Note: the PDK is modified. The flow below ran on IHP SG13G2 with a modified .lib file, in which the cells' delays, pin capacitances and power were randomly rescaled. The results are therefore not those of the original IHP SG13G2. The other PDK files (.lef, .gds, wire RC) are unchanged.

--- src/rtl/rw_arb_pkg.sv ---
// Shared types and default parameters for the read/write port arbiter.
package rw_arb_pkg;

    typedef enum logic [1:0] {
        IDLE    = 2'd0,
        WRITE   = 2'd1,
        READ    = 2'd2,
        RD_WAIT = 2'd3
    } arb_state_e;

    localparam int AW_DEF        = 8;
    localparam int DW_DEF        = 16;
    localparam int RD_LAT_DEF    = 1;
    localparam int CNT_W_DEF     = 8;
    localparam int ERR_LIMIT_DEF = 14;

endpackage

--- src/rtl/rw_port_arbiter_sat_counter.sv ---
// Saturating up-counter used to tally write/read collisions.
module sat_counter #(
    parameter int WIDTH = 8
) (
    input  logic             clk,
    input  logic             rst_n,
    input  logic             inc,
    output logic [WIDTH-1:0] count
);

    logic [WIDTH-1:0] count_q;
    logic [WIDTH-1:0] count_d;

    always_comb begin
        count_d = count_q;
        if (inc && (count_q != {WIDTH{1'b1}})) begin
            count_d = count_q + 1'b1;
        end
    end

    always_ff @(posedge clk or negedge rst_n) begin
        if (!rst_n) begin
            count_q <= '0;
        end else begin
            count_q <= count_d;
        end
    end

    assign count = count_q;

endmodule

--- src/rtl/rw_port_arbiter.sv ---
// Arbitrates one writer and one reader onto a single-port memory using
// level-held req/ack handshakes, alternating priority on collisions.
module rw_port_arbiter
    import rw_arb_pkg::*;
#(
    parameter int AW        = AW_DEF,
    parameter int DW        = DW_DEF,
    parameter int RD_LAT    = RD_LAT_DEF,
    parameter int CNT_W     = CNT_W_DEF,
    parameter int ERR_LIMIT = ERR_LIMIT_DEF
) (
    input  logic             clk,
    input  logic             rst_n,
    input  logic             wr_req,
    input  logic [AW-1:0]    wr_addr,
    input  logic [DW-1:0]    wr_data,
    output logic             wr_ack,
    input  logic             rd_req,
    input  logic [AW-1:0]    rd_addr,
    output logic             rd_ack,
    output logic             rd_valid,
    output logic [DW-1:0]    rd_data,
    output logic             mem_wr_en,
    output logic             mem_rd_en,
    output logic [AW-1:0]    mem_addr,
    output logic [DW-1:0]    mem_wdata,
    input  logic [DW-1:0]    mem_rdata,
    output logic [CNT_W-1:0] conflict_cnt,
    output logic             conflict_limit
);

    localparam int          LAT_W   = 2;
    localparam logic [31:0] LIMIT32 = 32'(ERR_LIMIT);

    arb_state_e       state_q;
    logic             prio_rd_q;
    logic             prio_rd_d;
    logic [LAT_W-1:0] lat_q;
    logic             wr_ack_q;
    logic             rd_ack_q;
    logic             rd_valid_q;
    logic [DW-1:0]    rd_data_q;
    logic             mem_wr_en_q;
    logic             mem_rd_en_q;
    logic [AW-1:0]    mem_addr_q;
    logic [DW-1:0]    mem_wdata_q;
    logic             conflict_limit_q;
    logic [CNT_W-1:0] cnt;
    logic             collision;
    logic             grant_wr;

    // On a collision the side not favoured last time wins; prio_rd_q=0 means write wins next.
    assign collision = (state_q == IDLE) && wr_req && rd_req;
    assign grant_wr  = wr_req && !(rd_req && prio_rd_q);
    assign prio_rd_d = collision ? !prio_rd_q : prio_rd_q;

    sat_counter #(
        .WIDTH(CNT_W)
    ) u_conflict_cnt (
        .clk  (clk),
        .rst_n(rst_n),
        .inc  (collision),
        .count(cnt)
    );

    always_ff @(posedge clk or negedge rst_n) begin
        if (!rst_n) begin
            state_q     <= IDLE;
            prio_rd_q   <= 1'b0;
            lat_q       <= '0;
            wr_ack_q    <= 1'b0;
            rd_ack_q    <= 1'b0;
            rd_valid_q  <= 1'b0;
            rd_data_q   <= '0;
            mem_wr_en_q <= 1'b0;
            mem_rd_en_q <= 1'b0;
            mem_addr_q  <= '0;
            mem_wdata_q <= '0;
        end else begin
            wr_ack_q    <= 1'b0;
            rd_ack_q    <= 1'b0;
            rd_valid_q  <= 1'b0;
            mem_wr_en_q <= 1'b0;
            mem_rd_en_q <= 1'b0;
            prio_rd_q   <= prio_rd_d;
            case (state_q)
                IDLE: begin
                    if (grant_wr) begin
                        state_q     <= WRITE;
                        mem_wr_en_q <= 1'b1;
                        wr_ack_q    <= 1'b1;
                        mem_addr_q  <= wr_addr;
                        mem_wdata_q <= wr_data;
                    end else if (rd_req) begin
                        state_q     <= READ;
                        mem_rd_en_q <= 1'b1;
                        rd_ack_q    <= 1'b1;
                        mem_addr_q  <= rd_addr;
                    end
                end
                WRITE: begin
                    state_q <= IDLE;
                end
                READ: begin
                    state_q <= RD_WAIT;
                    lat_q   <= LAT_W'(RD_LAT - 1);
                end
                RD_WAIT: begin
                    // Last wait cycle is the one in which mem_rdata is valid.
                    if (lat_q == '0) begin
                        rd_data_q  <= mem_rdata;
                        rd_valid_q <= 1'b1;
                        state_q    <= IDLE;
                    end else begin
                        lat_q <= lat_q - 1'b1;
                    end
                end
                default: begin
                    state_q <= IDLE;
                end
            endcase
        end
    end

    always_ff @(posedge clk or negedge rst_n) begin
        if (!rst_n) begin
            conflict_limit_q <= 1'b0;
        end else begin
            conflict_limit_q <= (32'(cnt) >= LIMIT32);
        end
    end

    assign wr_ack         = wr_ack_q;
    assign rd_ack         = rd_ack_q;
    assign rd_valid       = rd_valid_q;
    assign rd_data        = rd_data_q;
    assign mem_wr_en      = mem_wr_en_q;
    assign mem_rd_en      = mem_rd_en_q;
    assign mem_addr       = mem_addr_q;
    assign mem_wdata      = mem_wdata_q;
    assign conflict_cnt   = cnt;
    assign conflict_limit = conflict_limit_q;

`ifndef SYNTHESIS
    int fail_overlap_cnt = 0;
    int fail_ack_cnt     = 0;
    int fail_bal_cnt     = 0;
    int pass_overlap_cnt = 0;
    int pass_ack_cnt     = 0;
    int pass_bal_cnt     = 0;
    int rd_ack_seen;
    int rd_valid_seen;
    int assert_fail_cnt;

    assign assert_fail_cnt = fail_overlap_cnt + fail_ack_cnt + fail_bal_cnt;

    // A pending read is dropped by reset, so the balance restarts with it.
    always_ff @(posedge clk or negedge rst_n) begin
        if (!rst_n) begin
            rd_ack_seen   <= 0;
            rd_valid_seen <= 0;
        end else begin
            rd_ack_seen   <= rd_ack_seen + 32'(rd_ack_q);
            rd_valid_seen <= rd_valid_seen + 32'(rd_valid_q);
        end
    end

    always @(posedge clk) begin
        if (rst_n) begin
            a_no_overlap: assert (!(mem_wr_en_q && mem_rd_en_q))
                pass_overlap_cnt <= pass_overlap_cnt + 1;
            else begin
                $error("%m: mem_wr_en and mem_rd_en high together");
                fail_overlap_cnt <= fail_overlap_cnt + 1;
            end
            a_ack_strobe: assert ((!wr_ack_q || mem_wr_en_q) && (!rd_ack_q || mem_rd_en_q))
                pass_ack_cnt <= pass_ack_cnt + 1;
            else begin
                $error("%m: ack without matching memory strobe");
                fail_ack_cnt <= fail_ack_cnt + 1;
            end
            a_rd_balance: assert ((state_q != IDLE) || (rd_ack_seen == rd_valid_seen + 32'(rd_valid_q)))
                pass_bal_cnt <= pass_bal_cnt + 1;
            else begin
                $error("%m: rd_valid count differs from rd_ack count while idle");
                fail_bal_cnt <= fail_bal_cnt + 1;
            end
        end
    end
`endif

endmodule
--- config.mk ---
export PLATFORM = ihp-sg13g2
export DESIGN_NAME = rw_port_arbiter
export DESIGN_NICKNAME = d
export VERILOG_FILES = /design/src/rtl/rw_arb_pkg.sv /design/src/rtl/rw_port_arbiter_sat_counter.sv /design/src/rtl/rw_port_arbiter.sv
export SDC_FILE = /design/constraint.sdc
export NUM_CORES = 1
export LEC_CHECK = 0
export BUFFER_PORTS_ARGS = -buffer_cell sg13g2_buf_4
export CAP_MARGIN = 20
export CORE_UTILIZATION = 40
export CTS_BUF_LIST = sg13g2_buf_8 sg13g2_buf_16
export CTS_CLUSTER_DIAMETER = 80
export DETAILED_ROUTE_END_ITERATION = 10
export GPL_TIMING_DRIVEN = 0
export HOLD_SLACK_MARGIN = 0.08
export LIB_FILES = /design/modified/sg13g2_stdcell_typ_1p20V_25C.lib
export PLACE_DENSITY = 0.67
export SETUP_SLACK_MARGIN = 0.05
export SLEW_MARGIN = 20
export SYNTH_ARGS = -nofsm -noshare
export SYNTH_HDL_FRONTEND = slang
export SYNTH_SLANG_ARGS = --single-unit
--- constraint.sdc ---
create_clock -name clk -period 1 [get_ports clk]
set_input_delay 0.25 -clock clk [delete_from_list [all_inputs] [get_ports clk]]
set_output_delay 0.25 -clock clk [all_outputs]
set_load 0.05 [all_outputs]
--- ihp-sg13g2_excerpts/config.mk ---
# From ihp-sg13g2/config.mk (excerpt)
# A value set with ?= is a default, which the design's own settings replace.
export DONT_USE_CELLS += \
sg13g2_lgcp_1 \
sg13g2_sighold \
sg13g2_slgcp_1 \
sg13g2_dfrbp_2
export MIN_ROUTING_LAYER    ?= Metal2
export MAX_ROUTING_LAYER    ?= Metal5
--- ihp-sg13g2_excerpts/tech.lef ---
# From ihp-sg13g2/lef/sg13g2_tech.lef (excerpt)
LAYER Metal1
  TYPE ROUTING ;
  DIRECTION HORIZONTAL ;
  PITCH 0.42 ;
  WIDTH 0.16 ;
END Metal1
LAYER Metal2
  TYPE ROUTING ;
  DIRECTION VERTICAL ;
  PITCH 0.48 ;
  WIDTH 0.20 ;
END Metal2
LAYER Metal3
  TYPE ROUTING ;
  DIRECTION HORIZONTAL ;
  PITCH 0.42 ;
  WIDTH 0.20 ;
END Metal3
LAYER Metal4
  TYPE ROUTING ;
  DIRECTION VERTICAL ;
  PITCH 0.48 ;
  WIDTH 0.20 ;
END Metal4
LAYER Metal5
  TYPE ROUTING ;
  DIRECTION HORIZONTAL ;
  PITCH 0.42 ;
  WIDTH 0.20 ;
END Metal5
# From ihp-sg13g2/lef/sg13g2_stdcell.lef (excerpt)
SITE CoreSite
  CLASS CORE ;
  SIZE 0.48 BY 3.78 ;
END CoreSite
--- ihp-sg13g2_excerpts/setRC.tcl ---
# From ihp-sg13g2/setRC.tcl (excerpt)
# kohm/um and pF/um, for estimates until the routed wires are extracted.
set_layer_rc -layer Metal2 -resistance 2.53519E-03 -capacitance 1.69121E-04
set_layer_rc -layer Metal3 -resistance 1.54329E-03 -capacitance 1.82832E-04
set_layer_rc -layer Metal4 -resistance 6.31424E-04 -capacitance 1.66454E-04
set_layer_rc -layer Metal5 -resistance 6.84051E-04 -capacitance 8.57431E-05
set_wire_rc -signal -resistance 2.07259E-03 -capacitance 1.73072E-04
set_wire_rc -clock -resistance 2.48603E-03 -capacitance 1.44812E-04
--- ihp-sg13g2_excerpts/modified/cells.lib ---
/* modified .lib (not the original values) */
/* An excerpt, not the whole library; the values are the modified ones that the flow read. Cells:
   for some kinds of gate, the type with the most total area after synthesis of run 1. It also
   covers part of the worst setup path after synthesis of run 1. Delay tables are given for some
   arcs of that path, cut to the rows and columns near its slews and loads. Of an arc's conditions,
   only those that set its delay on the path are kept. Further tables are examples, with their first
   few index points only. Everything else is left out. */
/* /design/modified/sg13g2_stdcell_typ_1p20V_25C.lib (modified) */
library (sg13g2_stdcell_typ_1p20V_25C) {
  delay_model : table_lookup;
  capacitive_load_unit (1,pf);
  leakage_power_unit : "1pW";
  time_unit : "1ns";
  voltage_unit : "1V";
  nom_voltage : 1.2;
  power_lut_template (POWER_7x7ds1) {
    variable_1 : input_transition_time;
    variable_2 : total_output_net_capacitance;
  }
  lu_table_template (TIMING_DELAY_7x7ds1) {
    variable_1 : input_net_transition;
    variable_2 : total_output_net_capacitance;
  }
  power_lut_template (passive_POWER_7x1ds1) {
    variable_1 : input_transition_time;
  }
  cell (sg13g2_a22oi_1) {
    area : 10.8486;
    cell_leakage_power : 148.586;
    pin (Y) {
      direction : "output";
      function : "!((A1*A2)+(B1*B2))";
      max_capacitance : 0.3;
      timing () {
        related_pin : "A1";
        timing_sense : negative_unate;
        timing_type : combinational;
        cell_rise (TIMING_DELAY_7x7ds1) {
          index_1 ("0.0186, 0.0966, 0.174");
          index_2 ("0.001, 0.0234, 0.039");
          values ( \
            "0.0508308, 0.174417, 0.259197", \
            "0.0771063, 0.205725, 0.290855", \
            "0.0927315, 0.231784, 0.317676" \
          );
        }
      }
    }
    pin (A1) {
      direction : "input";
      capacitance : 0.00456231;
    }
    pin (A2) {
      direction : "input";
      capacitance : 0.00455066;
    }
    pin (B1) {
      direction : "input";
      capacitance : 0.00446567;
    }
    pin (B2) {
      direction : "input";
      capacitance : 0.00443262;
    }
  }
  cell (sg13g2_and2_1) {
    area : 9.072;
    pin (X) {
      direction : "output";
      function : "(A*B)";
      max_capacitance : 0.3;
      timing () {
        related_pin : "A";
        timing_sense : positive_unate;
        timing_type : combinational;
        cell_rise (TIMING_DELAY_7x7ds1) {
          index_1 ("0.0186, 0.0966, 0.174");
          index_2 ("0.001, 0.0234");
          values ( \
            "0.0716013, 0.145889", \
            "0.106366, 0.181705", \
            "0.12918, 0.205411" \
          );
        }
      }
    }
    pin (A) {
      direction : "input";
      capacitance : 0.00371214;
    }
    pin (B) {
      direction : "input";
      capacitance : 0.00370274;
    }
  }
  cell (sg13g2_and4_1) {
    area : 14.5152;
    cell_leakage_power : 209.634;
    pin (X) {
      direction : "output";
      function : "(A*B*C*D)";
      max_capacitance : 0.3;
    }
    pin (A) {
      direction : "input";
      capacitance : 0.00345986;
    }
    pin (B) {
      direction : "input";
      capacitance : 0.00364385;
    }
    pin (C) {
      direction : "input";
      capacitance : 0.00363714;
    }
    pin (D) {
      direction : "input";
      capacitance : 0.00364876;
    }
  }
  cell (sg13g2_buf_8) {
    area : 23.5872;
    cell_leakage_power : 1385.38;
    pin (X) {
      direction : "output";
      function : "A";
      max_capacitance : 2.4;
      timing () {
        related_pin : "A";
        timing_sense : positive_unate;
        timing_type : combinational;
        cell_rise (TIMING_DELAY_7x7ds1) {
          index_1 ("0.0186, 0.0966, 0.174");
          index_2 ("0.001, 0.1872");
          values ( \
            "0.0458137, 0.105543", \
            "0.0768164, 0.13751", \
            "0.0969863, 0.15929" \
          );
        }
      }
    }
    pin (A) {
      direction : "input";
      capacitance : 0.00899407;
    }
  }
  cell (sg13g2_dfrbpq_1) {
    area : 48.9888;
    cell_leakage_power : 806.615;
    pin (Q) {
      direction : "output";
      function : "IQ";
      max_capacitance : 0.3;
      timing () {
        related_pin : "CLK";
        timing_sense : non_unate;
        timing_type : rising_edge;
        cell_rise (TIMING_DELAY_7x7ds1) {
          index_1 ("0.0186, 0.0966");
          index_2 ("0.039, 0.0648, 0.108, 0.18");
          values ( \
            "0.164221, 0.20878, 0.282896, 0.406386", \
            "0.187943, 0.232281, 0.306446, 0.430014" \
          );
        }
      }
    }
    pin (CLK) {
      direction : "input";
      capacitance : 0.00282507;
      internal_power () {
        rise_power (passive_POWER_7x1ds1) {
          index_1 ("0.0186, 0.0966");
          values ( \
            "0.00927931, 0.00895482" \
          );
        }
      }
    }
    pin (D) {
      direction : "input";
      capacitance : 0.00144801;
    }
    pin (RESET_B) {
      direction : "input";
      capacitance : 0.00518839;
    }
    ff (IQ,IQN) {
      clear : "RESET_B'";
      clocked_on : "CLK";
      next_state : "D";
    }
  }
  cell (sg13g2_inv_1) {
    area : 5.4432;
    cell_leakage_power : 93.2447;
    pin (Y) {
      direction : "output";
      function : "!(A)";
      max_capacitance : 0.3;
      timing () {
        related_pin : "A";
        timing_sense : negative_unate;
        timing_type : combinational;
        cell_rise (TIMING_DELAY_7x7ds1) {
          index_1 ("0.0186, 0.0966, 0.174");
          index_2 ("0.001, 0.0234");
          values ( \
            "0.0135727, 0.056032", \
            "0.02629, 0.0840701", \
            "0.0326431, 0.10628" \
          );
        }
      }
    }
    pin (A) {
      direction : "input";
      capacitance : 0.00430117;
    }
  }
  cell (sg13g2_mux2_1) {
    area : 18.144;
    cell_leakage_power : 253.729;
    pin (X) {
      direction : "output";
      function : "(!S*A0)+(S*A1)";
      max_capacitance : 0.3;
      timing () {
        related_pin : "S";
        timing_sense : negative_unate;
        timing_type : combinational;
        when : "(A0 * !A1)";
        cell_fall (TIMING_DELAY_7x7ds1) {
          index_1 ("0.0966, 0.174, 0.3294, 0.6408");
          index_2 ("0.001, 0.0234, 0.039");
          values ( \
            "0.147913, 0.204677, 0.235852", \
            "0.166209, 0.222872, 0.254174", \
            "0.192453, 0.249196, 0.280412", \
            "0.230839, 0.287603, 0.318901" \
          );
        }
      }
      internal_power () {
        related_pin : "S";
        rise_power (POWER_7x7ds1) {
          index_1 ("0.0186, 0.0966, 0.174");
          index_2 ("0.001, 0.0234");
          values ( \
            "0.00644451, 0.00671473", \
            "0.00637966, 0.00663618", \
            "0.0063575, 0.00656376" \
          );
        }
      }
    }
    pin (A0) {
      direction : "input";
      capacitance : 0.00350349;
    }
    pin (A1) {
      direction : "input";
      capacitance : 0.00363461;
    }
    pin (S) {
      direction : "input";
      capacitance : 0.00636339;
    }
  }
  cell (sg13g2_nand2_1) {
    area : 7.2576;
    cell_leakage_power : 137.305;
    pin (Y) {
      direction : "output";
      function : "!(A*B)";
      max_capacitance : 0.3;
      timing () {
        related_pin : "B";
        timing_sense : negative_unate;
        timing_type : combinational;
        cell_fall (TIMING_DELAY_7x7ds1) {
          index_1 ("0.0186, 0.0966");
          index_2 ("0.001, 0.0234");
          values ( \
            "0.0252438, 0.092286", \
            "0.04298, 0.118843" \
          );
        }
      }
      internal_power () {
        related_pin : "B";
        rise_power (POWER_7x7ds1) {
          index_1 ("0.0186, 0.0966");
          index_2 ("0.001, 0.0234, 0.039");
          values ( \
            "0.00226342, 0.00243461, 0.00240597", \
            "0.00208641, 0.00227666, 0.00228269" \
          );
        }
      }
    }
    pin (A) {
      direction : "input";
      capacitance : 0.00392486;
    }
    pin (B) {
      direction : "input";
      capacitance : 0.00405024;
    }
  }
  cell (sg13g2_nor4_1) {
    area : 10.8864;
    cell_leakage_power : 166.602;
    pin (Y) {
      direction : "output";
      function : "!(A+B+C+D)";
      max_capacitance : 0.3;
      timing () {
        related_pin : "B";
        timing_sense : negative_unate;
        timing_type : combinational;
        cell_rise (TIMING_DELAY_7x7ds1) {
          index_1 ("0.0186, 0.0966, 0.174");
          index_2 ("0.001, 0.0234, 0.039");
          values ( \
            "0.107644, 0.366482, 0.544226", \
            "0.131954, 0.391984, 0.57031", \
            "0.148211, 0.412358, 0.591057" \
          );
        }
      }
    }
    pin (A) {
      direction : "input";
      capacitance : 0.00445026;
    }
    pin (B) {
      direction : "input";
      capacitance : 0.00447447;
    }
    pin (C) {
      direction : "input";
      capacitance : 0.00442877;
    }
    pin (D) {
      direction : "input";
      capacitance : 0.00422056;
    }
  }
  cell (sg13g2_o21ai_1) {
    area : 9.072;
    cell_leakage_power : 130.439;
    pin (Y) {
      direction : "output";
      function : "!((A1+A2)*B1)";
      max_capacitance : 0.3;
      timing () {
        related_pin : "A1";
        timing_sense : negative_unate;
        timing_type : combinational;
        cell_rise (TIMING_DELAY_7x7ds1) {
          index_1 ("0.0186, 0.0966, 0.174");
          index_2 ("0.001, 0.0234");
          values ( \
            "0.0735256, 0.24599", \
            "0.104883, 0.281635", \
            "0.125272, 0.312142" \
          );
        }
      }
    }
    pin (A1) {
      direction : "input";
      capacitance : 0.00455159;
    }
    pin (A2) {
      direction : "input";
      capacitance : 0.00450981;
    }
    pin (B1) {
      direction : "input";
      capacitance : 0.004333;
    }
  }
  cell (sg13g2_or4_1) {
    area : 14.5152;
    cell_leakage_power : 192.369;
    pin (X) {
      direction : "output";
      function : "(A+B+C+D)";
      max_capacitance : 0.3;
      timing () {
        related_pin : "A";
        timing_sense : positive_unate;
        timing_type : combinational;
        cell_rise (TIMING_DELAY_7x7ds1) {
          index_1 ("0.0186, 0.0966");
          index_2 ("0.001, 0.0234, 0.039");
          values ( \
            "0.0533645, 0.108381, 0.143287", \
            "0.0873977, 0.142293, 0.177211" \
          );
        }
      }
    }
    pin (A) {
      direction : "input";
      capacitance : 0.00295015;
    }
    pin (B) {
      direction : "input";
      capacitance : 0.00284675;
    }
    pin (C) {
      direction : "input";
      capacitance : 0.0028094;
    }
    pin (D) {
      direction : "input";
      capacitance : 0.00271581;
    }
  }
  cell (sg13g2_xnor2_1) {
    area : 14.5152;
    cell_leakage_power : 372.005;
    pin (Y) {
      direction : "output";
      function : "!(A^B)";
      max_capacitance : 0.3;
      timing () {
        related_pin : "A";
        timing_sense : non_unate;
        timing_type : combinational;
        cell_rise (TIMING_DELAY_7x7ds1) {
          index_1 ("0.0186, 0.0966, 0.174");
          index_2 ("0.001, 0.0234");
          values ( \
            "0.0440608, 0.150996", \
            "0.0663696, 0.177052", \
            "0.0802282, 0.199557" \
          );
        }
      }
    }
    pin (A) {
      direction : "input";
      capacitance : 0.00624019;
    }
    pin (B) {
      direction : "input";
      capacitance : 0.00564802;
    }
  }
}
# results with the modified .lib
* Yosys cells after proc, flatten, opt, wreduce, memory -nomap -nowiden
Cells that the tools add are included.
Storage, ports and cells: memory bits (read-only) 0, input bits 52, latch bits 0, output and inout port bits 54, memories kept 0, flip-flop bits (word level) 57, bits in writable memories 0, logic and storage cells 52
Cells by class: bitwise operators 0, muxes and demuxes 15, eq/ne operators 7, add/sub/neg operators 2, reductions and logical operators 16, $lt $le $gt $ge 1, div/mod/pow operators 0, shift operators 0, $mul 0
Operators by type and width (number):
- $mux 8 | 2
- $reduce_and 2->1 | 5
- $add 8x1->8 const B | 1
- $ge 8x4->1 const B | 1
- $mux 2 | 4
- $ne 8x8->1 const B | 1
- $pmux 2 s4 | 1
- $mux 1 | 7
- $logic_and 1x1->1 | 5
- $eq 2x2->1 const B | 2
- $logic_not 2->1 | 2
- $ne 2x2->1 const B | 2
- $pmux 2 s2 | 1
- $reduce_bool 2->1 | 2
- $ne 3x3->1 const B | 1
- $eq 2x1->1 const B | 1
- $logic_not 1->1 | 2
- $sub 2x1->2 const B | 1

* Longest topological paths before layout
Gate-level depths: netlist of run 1.
depth after elaboration 5, depth in mapped cells 5

* Modules after synthesis
A second synthesis of run 1 with hierarchy kept.
Second synthesis, totals: cells, all modules 195, area total of the unflattened synthesis 4452.5 um^2
Modules (own cells, without submodules):
- rw_port_arbiter | area each 3783.0 um^2, times used 1, cells each 162, seq. area each 2400.5 um^2
- sat_counter | area each 669.5 um^2, times used 1, cells each 33, seq. area each 391.9 um^2

* Worst setup path after synthesis of run 1
OpenSTA, ideal clock, no wires.
path kind register -> register, start point register u_conflict_cnt.count_q[1], in the netlist u_conflict_cnt.count[1], end point register u_conflict_cnt.count_q[6], in the netlist u_conflict_cnt.count[6], clock period less this slack 0.932 ns, cell stages (with the launch flop) 5, library setup time 0.075 ns, buffers on the path 0, setup slack 0.068 ns, data arrival time 0.857 ns, path through dfrbpq_1 > and2_1 > nand2_1 > nor4_1 > mux2_1
On the way: word-level cells in the longest chain between the ends 2
RTL lines:
- from (decl) | line rw_port_arbiter_sat_counter.sv:11 | logic [WIDTH-1:0] count_q;
- from (signal assigned) | line rw_port_arbiter_sat_counter.sv:25 | count_q <= count_d;
- branches (longest 2 deep; another with $add 8x1->8)
Parallel ways; which one is timed is not known. A chain may end at the register's enable or synchronous reset.

* Worst setup path after layout of run 1
start point register state_q[1], end point register mem_wdata_q[12], in the netlist mem_wdata[12]
On the way: word-level cells in the longest chain between the ends 2
RTL lines:
- from (decl) | line rw_port_arbiter.sv:35 | arb_state_e state_q;
- from (signal assigned) | line rw_port_arbiter.sv:68 | state_q <= IDLE;
- from (signal assigned) | line rw_port_arbiter.sv:89 | state_q <= WRITE;
- from (signal assigned) | line rw_port_arbiter.sv:95 | state_q <= READ;
- $logic_not 2->1 | line rw_port_arbiter.sv:86 | case (state_q)
- $reduce_and 2->1 (no source line)
- to (signal assigned) | line rw_port_arbiter.sv:93 | mem_wdata_q <= wr_data;
- to (decl) | line rw_port_arbiter.sv:46 | logic [DW-1:0] mem_wdata_q;
Every way passes these cells.

* The excerpt's cells in the synthesized netlist of run 1
Cells by type:
- dfrbpq_1 | number 57, area of all instances 2792.4 um^2
- mux2_1 | number 51, area of all instances 925.3 um^2
- nand2_1 | number 8, area of all instances 58.1 um^2
- o21ai_1 | number 6, area of all instances 54.4 um^2
- inv_1 | number 8, area of all instances 43.5 um^2
- xnor2_1 | number 2, area of all instances 29.0 um^2
- buf_8 | number 1, area of all instances 23.6 um^2
- nor4_1 | number 2, area of all instances 21.8 um^2
- a22oi_1 | number 2, area of all instances 21.7 um^2
- and4_1 | number 1, area of all instances 14.5 um^2
- or4_1 | number 1, area of all instances 14.5 um^2
- and2_1 | number 1, area of all instances 9.1 um^2
- types not in the excerpt (16) | number 24, area of all instances 254.0 um^2
- total | number 164, area of all instances 4262.0 um^2

* Cell delays on the worst setup path before layout of run 1
OpenSTA, ideal clock, no wires.
Launch: path kind register -> register, clock arrival at the launching flip-flop 0.0000 ns
Arc by arc:
- dfrbpq_1 | pins CLK -> Q, edges rise -> rise, input transition 0.0000 ns, load capacitance 0.0661 pF, arc delay 0.2054 ns
- and2_1 | pins A -> X, edges rise -> rise, input transition 0.1701 ns, load capacitance 0.0127 pF, arc delay 0.1678 ns
- nand2_1 | pins B -> Y, edges rise -> fall, input transition 0.0729 ns, load capacitance 0.0111 pF, arc delay 0.0707 ns
- nor4_1 | pins B -> Y, edges fall -> rise, input transition 0.0718 ns, load capacitance 0.0106 pF, arc delay 0.2357 ns
- mux2_1 | pins S -> X, edges rise -> fall, input transition 0.2322 ns, load capacitance 0.0015 pF, arc delay 0.1772 ns
End of the path: data arrival time 0.8568 ns, required time 0.9249 ns, setup slack 0.0681 ns

# results with the modified .lib
==> impl_metrics.py, run 1 <==
metrics = {
    "status": {
        "run_status": "complete, but fails checks",
        "violations": "max-fanout violations",
    },
    "placement": {
        "place.port_buffers": 105,
        "global_placement_routability_congestion": 0.550,
        "placed_cell_area_sq_um": 5870,
        "detailed_place_hpwl_um": 7060,
    },
    "critical_path": {
        "path_cells": "nor2_2 -> nand3_1 -> buf_2 -> buf_2 -> buf_2 -> mux2_1",
        "worst-path-max-fanout": 8,
        "critPathLaunch": "state_q[1]$_DFFE_PN0P_",
        "critPathSlowestCell": "dfrbpq_1",
        "worstSetupStartpointType": "flip-flop",
        "critical_path.n_buffers_inverters": 3,
        "cpPeakStageDelay_ns": 0.15,
        "worst_ep_arrival_time_ns": 1.04,
        "crit_path_end_kind": "flip-flop",
        "r2r_slack_ns": 0.12,
        "worst_r2r_startpoint": "state_q[1]$_DFFE_PN0P_",
        "cp_class": "reg2reg",
        "worstPathRequired_ns": 1.16,
        "critical-path-top-delay-family": "buffers and inverters",
        "critical-path-top-cell-by-count": "buf_2",
    },
    "die": {
        "pin_count": 106,
        "core_area_sq_um": 10100,
        "floorplan.initialDensity_pct": 42.2,
        "die_x_um": 138,
        "die_h_um": 138,
        "std_cell_rows": 26,
        "design.die.area_sq_um": 19100,
        "tap-cell-count": 0,
    },
    "grt": {
        "grt_first_pass_wirelength_um": 13700,
        "track_usage_pct": 6.67,
        "number_of_global_route_vias_before_repair": 1913,
        "number_of_antenna_violations_at_the_first_check_in_global_routing": 0,
        "grt_remaining_overflow": 0,
        "pin_count_of_the_biggest_net_entering_global_routing": 17,
    },
    "pwr": {
        "netSwitchingFraction_pct": 34.0,
        "combinationalPowerShare_pct": 34.9,
        "power_frac_clock_pct": 26.8,
        "leakage_nw": 532,
        "power_density_nw_per_um2": 1660,
        "power_frac_seq_pct": 38.3,
        "switching_power_w": 0.00377,
        "worst_ir_drop_vdd_uv": 34000,
        "cell_internal_pwr_w": 0.00731,
    },
    "cells_and_area": {
        "finish.net_count": 354,
        "final_area_sq_um": 6690,
        "layout-drive-gt1-share_pct": 43.0,
        "layout.cells.most_common": "buf_4",
        "antenna_cells_inserted": 0,
        "final_cell_mix": "105 x buf_4, 57 x dfrbpq_1, 51 x mux2_1, 16 x buf_16",
        "layout-area-overhead-vs-synth_pct": 57.0,
        "utilization_pct": 66.3,
    },
    "timing": {
        "maxSlewHeadroom_pct": 90.7,
        "total_setup_violations_reported_at_the_end_of_the_flow": 0,
        "finalMaxSlewViolations": 0,
        "fanout_violations": 1,
        "timing.setup.tns_ns": 0,
        "grt_setup_unrepaired": "false",
        "min_period_ns": 0.878,
        "tightestPinTransition_ns": 0.232,
        "maxClockFrequency_ghz": 1.14,
        "timing.final.crit_share_pct": 87.8,
        "fin_clk_skew_ns": 0.00370,
        "timing.final.hold_violations": 0,
    },
    "drt": {
        "metal3WireLength_um": 4720,
        "wl_per_cell_um": 29.1,
        "dr_total_vias": 1643,
        "dr.first_iter.drc_count": 93,
        "drc": 0,
        "drt-metal2-wl_um": 4210,
        "totalWireLength_um": 8930,
        "drt_pre_antenna_iters": 4,
        "avgViaCountPerCell": 5.35,
        "dr_wl_metal4_um": 0,
        "remaining_antenna_violation_count": 0,
    },
    "synthesis": {
        "total_nets_after_synthesis": 216,
        "synth_area_sq_um": 4260,
        "postSynthAreaPerCell_sq_um": 26.0,
        "ys_types": 28,
        "synth_sequential_area_ratio_pct": 65.5,
        "ys_seq_elements": 57,
        "ys_warn_count": 1,
        "synth_cells": 164,
    },
    "worst_hold_path": {
        "min_path_type": "in2reg",
        "hold_start": "wr_data[15]",
    },
    "cts": {
        "numClockSinks": 57,
        "cts_buffers": 17,
        "cts.htree.levels": 4,
        "insertion_delay_ns": 0.23,
        "cts-root-to-sink-buffers": 2,
        "clock_tree_from_tritoncts": "done",
        "cts.root.buffer_cell": "buf_8",
        "worst_setup_hold_path_clk_slew_ns": 0.02,
    },
    "run": {
        "drv.max_cap_violation_count": 0,
    },
}
-- kinds of logic (layout without fill, tap and decap cells) --
| logic type | after synthesis | after routing | synth area share, % |
|---|---|---|---|
| flip-flops | 57 | 57 | 65.5 |
| buffers and inverters | 14 | 157 | 2.51 |
| XOR/XNOR | 3 | 3 | 1.02 |
| AO/OA/AOI/OAI | 11 | 11 | 2.51 |
| multiplexers | 52 | 52 | 22.2 |
| AND/OR/NAND/NOR | 27 | 27 | 6.26 |
-- through the flow --
| stage | instances | worst slack (ns) | total power, W | hold WS (ns) |
|---|---|---|---|---|
| final | 307 | 0.122 | 0.0111 | 0.171 |
| after global routing | 307 | 0.0560 | 0.0115 | 0.154 |
| after CTS | 306 | 0.0727 | 0.0112 | 0.155 |
| after detailed placement | 281 | -0.166 | 0.00814 | 0.195 |
| after global placement | 269 | 0.0368 | 0.00808 | 0.190 |
| after floorplan | 164 | 0.0681 | 0.00663 | 0.180 |
-- power groups by stage --
stage	Clock (W)	Sequential [W]	Combinational (W)
2_1_floorplan	0	0.00570	0.000927
3_3_place_gp	0	0.00423	0.00385
3_5_place_dp	0	0.00426	0.00388
4_1_cts	0.00301	0.00426	0.00390
5_1_grt	0.00312	0.00435	0.00406
6_report	0.00297	0.00425	0.00386
-- metal layers --
layer | track usage (%) | part of all wire (%)
Metal3 | 12.4 | 53
Metal4 | 0 | 0
Metal2 | 14.5 | 47
Metal5 | 0 | 0
-- state kept, by name (all words and copies together) (netlist names) --
| register | cells |
|---|---|
| mem_wdata | 16 |
| rd_data | 16 |
| mem_addr | 8 |
| u_conflict_cnt.count | 8 |
| lat_q | 2 |
| state_q | 2 |
| conflict_limit | 1 |
| mem_rd_en | 1 |
| mem_wr_en | 1 |
| prio_rd_q | 1 |
| rd_valid | 1 |
-- Yosys cell counts --
cell type / instances / area share (%)
and3_2: 1 / 0.30
xor2_1: 1 / 0.34
and2_1: 1 / 0.21
nor2_2: 1 / 0.26
nor4_1: 2 / 0.51
inv_1: 8 / 1.0
nand3_1: 2 / 0.43
mux2_2: 1 / 0.47
or2_1: 1 / 0.21
buf_8: 1 / 0.55
nor3_2: 1 / 0.38
a21o_1: 1 / 0.30
nand2b_1: 1 / 0.21
or4_1: 1 / 0.34
nand2_1: 8 / 1.4
xnor2_1: 2 / 0.68
buf_2: 2 / 0.43
and4_1: 1 / 0.34
a21oi_1: 2 / 0.43
a22oi_1: 2 / 0.51
buf_1: 3 / 0.51
nor2_1: 1 / 0.17
nor2b_1: 1 / 0.21
dfrbpq_1: 57 / 66
and3_1: 1 / 0.30
o21ai_1: 6 / 1.3
nand4_1: 4 / 1.0
mux2_1: 51 / 22
-- layout make-up --
class                           count  area [sq um]
Buffer                              6          63.5
Clock inverter                      7          38.1
Timing Repair Buffer              119          1630
Multi-Input combinational cell     93          1370
Fill cell                         462          3410
Inverter                            8          43.5
Sequential cell                    57          2790
Clock buffer                       17           749
-- path summary, 6_finish.rpt --
path	cells past startpoint	end
setup / recovery	6	mem_wdata[12]$_DFFE_PN0P_
hold / removal	2	mem_wdata[15]$_DFFE_PN0P_
setup reg to reg	6	mem_wdata[12]$_DFFE_PN0P_
hold reg to reg	1	prio_rd_q$_DFFE_PN0P_
max in group asynchronous	4	mem_wdata[4]$_DFFE_PN0P_
min in group asynchronous	2	mem_wdata[8]$_DFFE_PN0P_
-- worst reg2reg max path: cells and delay by family, from the launching register on --
kind / cells / stage delay (ns)
and+or+nand+nor: 2 / 0.18
muxes: 1 / 0.14
DFF: 1 / 0.15
buffers and inverters: 3 / 0.34
-- what timing repair did --
item                       CTS  global route
pin swaps                    1             2
gates cloned                 0             0
gates resized for setup      2             1
setup endpoints to repair   16            17
hold buffers                 0             0
setup buffers                1             1
No activity file was read; power rests on OpenSTA's default activity.
==> inputs of run 2 (changes only) <==
CORE_UTILIZATION = 50   (was 40)
CTS_BUF_LIST = sg13g2_buf_2 sg13g2_buf_4 sg13g2_buf_8   (was sg13g2_buf_8 sg13g2_buf_16)
PLACE_DENSITY = 0.81   (was 0.67)
# results with the modified .lib
==> impl_metrics.py, run 2 (synthesized netlist as in run 1, its figures left out) <==
metrics = {
    "status": {
        "run_status": "complete, but fails checks",
        "violations": "max-fanout violations",
    },
    "placement": {
        "global_placement_routability_congestion": 0.510,
        "placedCellCount": 282,
        "detailed_place_hpwl_um": 7150,
        "place.port_buffers": 105,
    },
    "critical_path": {
        "worst_r2r_startpoint": "state_q[1]$_DFFE_PN0P_",
        "path_cells": "nor2_2 -> and3_2 -> and4_1 -> xor2_1",
        "r2r_slack_ns": 0.1,
        "critical_path.reg2reg.endpoint": "u_conflict_cnt.count[2]$_DFFE_PN0P_",
        "critical_path.n_buffers_inverters": 0,
        "critPathSlowestCell": "and3_2",
        "crit_path_end_kind": "flip-flop",
        "worstSetupStartpointType": "flip-flop",
        "cp_class": "reg2reg",
        "worst-path-max-fanout": 6,
        "cpPeakStageDelay_ns": 0.24,
        "worst_ep_arrival_time_ns": 1.09,
        "critical-path-top-delay-family": "simple AND/OR/NAND/NOR gates",
        "worstPathRequired_ns": 1.19,
        "worst-r2r-cell-count": 4,
    },
    "drt": {
        "remaining_antenna_violation_count": 0,
        "drt_pre_antenna_iters": 4,
        "dr_total_vias": 1698,
        "drc": 0,
        "totalWireLength_um": 9090,
        "wl_per_cell_um": 29.5,
        "dr.first_iter.drc_count": 54,
        "avgViaCountPerCell": 5.51,
    },
    "die": {
        "floorplan.initialDensity_pct": 51.2,
        "design.die.area_sq_um": 16200,
        "die_h_um": 127,
        "std_cell_rows": 24,
        "die_x_um": 127,
        "tap-cell-count": 0,
        "pin_count": 106,
        "core_area_sq_um": 8320,
    },
    "timing": {
        "grt_setup_unrepaired": "false",
        "timing.setup.tns_ns": 0,
        "maxSlewHeadroom_pct": 91.1,
        "timing.final.hold_violations": 0,
        "total_setup_violations_reported_at_the_end_of_the_flow": 0,
        "tightestPinTransition_ns": 0.224,
        "whs_ns": 0.139,
        "timing.final.crit_share_pct": 90.1,
        "fanout_violations": 1,
        "fin_clk_skew_ns": 0.00313,
        "finalMaxSlewViolations": 0,
        "min_period_ns": 0.901,
        "maxClockFrequency_ghz": 1.11,
    },
    "cells_and_area": {
        "finish.net_count": 355,
        "fin_cells": 308,
        "layout.cells.most_common": "buf_4",
        "nFillCells": 328,
        "antenna_cells_inserted": 0,
        "final_cell_mix": "107 x buf_4, 57 x dfrbpq_1, 51 x mux2_1, 17 x buf_8, 16 x buf_1",
        "layout-drive-gt1-share_pct": 45.1,
        "layout-area-overhead-vs-synth_pct": 49.5,
    },
    "worst_hold_path": {
        "hold_start": "mem_rdata[3]",
        "timing.hold.worst_endpoint": "rd_data[3]$_DFFE_PN0P_",
        "holdPathStages": 2,
        "min_path_type": "in2reg",
    },
    "run": {
        "drv.max_cap_violation_count": 0,
    },
    "grt": {
        "pin_count_of_the_biggest_net_entering_global_routing": 17,
        "grt_remaining_overflow": 0,
        "track_usage_pct": 7.89,
        "number_of_global_route_vias_before_repair": 1806,
        "number_of_antenna_violations_at_the_first_check_in_global_routing": 0,
        "grt_first_pass_wirelength_um": 13400,
    },
    "cts": {
        "post_cts_hold_buffer_count": 0,
        "cts-root-to-sink-buffers": 2,
        "clock_tree_from_tritoncts": "done",
        "numClockSinks": 57,
        "insertion_delay_ns": 0.26,
        "worst_setup_hold_path_clk_slew_ns": 0.02,
        "cts_buffers": 17,
        "cts.root.buffer_cell": "buf_4",
        "cts.htree.levels": 4,
    },
    "pwr": {
        "power_density_nw_per_um2": 1560,
        "report.power.total_w": 0.00996,
        "leakage_nw": 340,
        "worst_ir_drop_vdd_uv": 10700,
    },
}
## run 2: cell types whose count changed in the layout (fill, tap and decap cells not counted)
cell | previous run | this run
buf_1 | 15 | 16
buf_16 | 16 | 0
buf_2 | 4 | 10
buf_4 | 105 | 107
buf_8 | 2 | 17
inv_1 | 15 | 8
## run 2: area by class of cell
cell class / count / area [sq um] / share of cell area, %
inverter: 8 / 43.5 / 0.684
buffer: 6 / 68.9 / 1.08
clock buffer: 24 / 455 / 7.15
multi-input combinational: 93 / 1370 / 21.6
sequential: 57 / 2790 / 43.8
timing repair buffer: 120 / 1640 / 25.7
## run 2: worst reg2reg max path: stages (launching register included)
cell	delay, ns
dfrbpq_1	0.15
nor2_2	0.12
and3_2	0.24
and4_1	0.23
xor2_1	0.09
## run 2: timing repair
| item | in CTS | in global routing |
|---|---|---|
| endpoints found under the setup margin | 16 | 15 |
| resized for setup | 2 | 2 |
| setup buffers | 1 | 1 |
| pin swaps | 1 | 1 |
## run 2: worst max path at each step
| stage | start | to | slack (ns) | cells after the start |
|---|---|---|---|---|
| 6_report | state_q[1]$_DFFE_PN0P_ | u_conflict_cnt.count[2]$_DFFE_PN0P_ | 0.1 | 4 |
| 3_5_place_dp | state_q[1]$_DFFE_PN0P_ | rd_data[10]$_DFFE_PN0P_ | -0.17 | 5 |
| 4_1_cts | state_q[0]$_DFFE_PN0P_ | mem_wdata[13]$_DFFE_PN0P_ | 0.06 | 6 |
| 5_1_grt | state_q[1]$_DFFE_PN0P_ | mem_wdata[13]$_DFFE_PN0P_ | 0.06 | 6 |
| 3_3_place_gp | rd_req | mem_wdata[12]$_DFFE_PN0P_ | 0.04 | 6 |
| 2_1_floorplan | u_conflict_cnt.count[1]$_DFFE_PN0P_ | u_conflict_cnt.count[6]$_DFFE_PN0P_ | 0.07 | 4 |
## run 2: report_power, final
| part | total, W | switching [W] | internal, W |
|---|---|---|---|
| combinational | 0.00389 | 0.00240 | 0.00149 |
| clock | 0.00182 | 0.000673 | 0.00114 |
| sequential | 0.00426 | 0.000490 | 0.00377 |
| total | 0.00996 | 0.00356 | 0.00640 |
## run 2: stage by stage
stage / util (%) / setup WS, ns / area [sq um]
3_5_place_dp: 70.7 / -0.171 / 5880
5_1_grt: 76.6 / 0.0615 / 6370
3_3_place_gp: 69.6 / 0.0399 / 5790
4_1_cts: 76.4 / 0.0635 / 6360
6_report: 76.6 / 0.0993 / 6370
2_1_floorplan: - / 0.0681 / 4260
## run 2: layer usage
metal / routed length (um) / vias up / track usage (%) / part of all wire, %
Metal1: - / 916 / - / -
Metal2: 4820 / 769 / 19.6 / 53
Metal3: 4180 / 13 / 12.7 / 46
Metal4: 81 / 0 / 0 / 0.89
Metal5: 0 / - / 0 / 0
==> inputs of run 3 (changes only) <==
CORE_MARGIN = 17   (was unset)
# results with the modified .lib
==> impl_metrics.py, run 3 (synthesized netlist as in run 1, its figures left out) <==
metrics = {
    "drt": {
        "metal3WireLength_um": 3810,
        "dr_wl_metal4_um": 136,
        "avgViaCountPerCell": 5.56,
        "wl_per_cell_um": 29.0,
        "drt-metal2-wl_um": 5040,
        "totalWireLength_um": 8990,
        "drc": 0,
        "remaining_antenna_violation_count": 0,
        "dr_total_vias": 1725,
        "highest-signal-layer": "Metal4",
        "drt_pre_antenna_iters": 4,
        "dr.first_iter.drc_count": 147,
    },
    "timing": {
        "fin_clk_skew_ns": 0.00201,
        "fanout_violations": 1,
        "finalMaxSlewViolations": 0,
        "tightestPinTransition_ns": 0.228,
        "total_setup_violations_reported_at_the_end_of_the_flow": 0,
        "grt_setup_unrepaired": "false",
        "timing.final.crit_share_pct": 86.9,
        "maxClockFrequency_ghz": 1.15,
        "min_period_ns": 0.869,
        "timing.final.hold_violations": 0,
        "maxSlewHeadroom_pct": 90.9,
    },
    "cts": {
        "cts-root-to-sink-buffers": 2,
        "cts_buffers": 17,
        "cts.htree.levels": 4,
        "insertion_delay_ns": 0.26,
        "clock_tree_from_tritoncts": "done",
        "worst_setup_hold_path_clk_slew_ns": 0.02,
        "cts.root.buffer_cell": "buf_4",
        "numClockSinks": 57,
    },
    "critical_path": {
        "worst-path-max-fanout": 8,
        "worst_r2r_startpoint": "state_q[1]$_DFFE_PN0P_",
        "worst_ep_arrival_time_ns": 1.05,
        "crit_path_end_kind": "flip-flop",
        "critical-path-top-delay-family": "buffers and inverters",
        "cpPeakStageDelay_ns": 0.15,
        "critPathSlowestCell": "dfrbpq_1",
        "critical-path-top-cell-by-count": "buf_2",
        "path_cells": "nor2_2 -> nand3_1 -> buf_4 -> buf_2 -> buf_2 -> mux2_1",
        "worstSetupStartpointType": "flip-flop",
        "critical_path.n_buffers_inverters": 3,
        "cp_class": "reg2reg",
        "worstPathRequired_ns": 1.19,
        "critPathLaunch": "state_q[1]$_DFFE_PN0P_",
    },
    "status": {
        "violations": "max-fanout violations",
        "run_status": "complete, but fails checks",
    },
    "cells_and_area": {
        "antenna_cells_inserted": 0,
        "layout-drive-gt1-share_pct": 45.2,
        "finish.net_count": 357,
        "layout.cells.most_common": "buf_4",
        "final_area_sq_um": 6390,
        "utilization_pct": 80.1,
        "layout-area-overhead-vs-synth_pct": 49.9,
        "final_cell_mix": "107 x buf_4, 57 x dfrbpq_1, 51 x mux2_1, 17 x buf_8, 17 x buf_1",
    },
    "placement": {
        "place.port_buffers": 105,
        "placed_cell_area_sq_um": 5880,
        "global_placement_routability_congestion": 0.533,
        "detailed_place_hpwl_um": 7290,
    },
    "grt": {
        "track_usage_pct": 8.04,
        "pin_count_of_the_biggest_net_entering_global_routing": 17,
        "grt_remaining_overflow": 0,
        "grt_first_pass_wirelength_um": 13500,
        "number_of_antenna_violations_at_the_first_check_in_global_routing": 0,
        "number_of_global_route_vias_before_repair": 1839,
    },
    "pwr": {
        "netSwitchingFraction_pct": 35.6,
        "combinationalPowerShare_pct": 39.2,
        "power_density_nw_per_um2": 1560,
        "report.power.total_w": 0.00994,
        "leakage_nw": 302,
        "power_frac_clock_pct": 18.1,
        "worst_ir_drop_vdd_uv": 9530,
        "switching_power_w": 0.00354,
        "power_frac_seq_pct": 42.7,
        "cell_internal_pwr_w": 0.00640,
    },
    "die": {
        "core_area_sq_um": 7970,
        "pin_count": 106,
        "design.die.area_sq_um": 16000,
        "tap-cell-count": 0,
        "floorplan.initialDensity_pct": 53.5,
        "std_cell_rows": 23,
        "die_x_um": 126,
        "die_h_um": 126,
    },
    "worst_hold_path": {
        "hold_start": "wr_data[13]",
        "min_path_type": "in2reg",
    },
    "run": {
        "drv.max_cap_violation_count": 0,
    },
}
## run 3: area by class of cell
class | count | area [sq um]
repair buffers | 122 | 1650
inverters | 8 | 43.5
clock buffers | 24 | 455
multi-input cells | 93 | 1370
fillers | 291 | 1580
flip-flops and latches | 57 | 2790
plain buffers | 6 | 68.9
## run 3: power groups by stage
| stage | Sequential, W | Combinational (W) | Clock, W |
|---|---|---|---|
| 3_5_place_dp | 0.00426 | 0.00390 | 0 |
| 4_1_cts | 0.00426 | 0.00392 | 0.00183 |
| 5_1_grt | 0.00434 | 0.00409 | 0.00193 |
| 6_report | 0.00425 | 0.00389 | 0.00180 |
| 3_3_place_gp | 0.00423 | 0.00384 | 0 |
| 2_1_floorplan | 0.00570 | 0.000927 | 0 |
## run 3: path summary, 6_finish.rpt
kind / to / slack [ns] / depth (start not counted)
min: mem_wdata[13]$_DFFE_PN0P_ / 0.14 / 2
max in group asynchronous: mem_wdata[14]$_DFFE_PN0P_ / 0.33 / 4
min in group asynchronous: rd_valid$_DFF_PN0_ / 0.24 / 2
min reg2reg: prio_rd_q$_DFFE_PN0P_ / 0.19 / 1
max reg2reg: mem_wdata[9]$_DFFE_PN0P_ / 0.13 / 6
max: mem_wdata[9]$_DFFE_PN0P_ / 0.13 / 6
## run 3: worst register-to-register path, stage delays in order (launching register included)
cell and delay [ns]:
dfrbpq_1 0.15, nor2_2 0.13, nand3_1 0.09, buf_4 0.10, buf_2 0.08, buf_2 0.12, mux2_1 0.13
## run 3: routing by layer
metal   track usage, %  vias to the layer above
Metal1               -                      919
Metal4               0                        0
Metal3            12.0                       22
Metal2            21.4                      784
Metal5               0                        -
## run 3: metrics by stage
| stage | hold slack, ns | TNS, ns | setup WS, ns | instances |
|---|---|---|---|---|
| final | 0.142 | 0 | 0.131 | 310 |
| after global routing | 0.123 | 0 | 0.0417 | 310 |
| after CTS | 0.131 | 0 | 0.0597 | 307 |
| after detailed placement | 0.189 | -2.33 | -0.180 | 282 |
| after global placement | 0.190 | 0 | 0.0317 | 269 |
| after floorplan | 0.180 | 0 | 0.0681 | 164 |
## run 3: what timing repair did
item / 4_1_cts / 5_1_grt
hold buffers: 0 / 0
hold endpoints to repair: 0 / 0
pin swaps: 1 / 2
setup endpoints to repair: 15 / 18
setup buffers: 1 / 3
gates resized for setup: 1 / 3
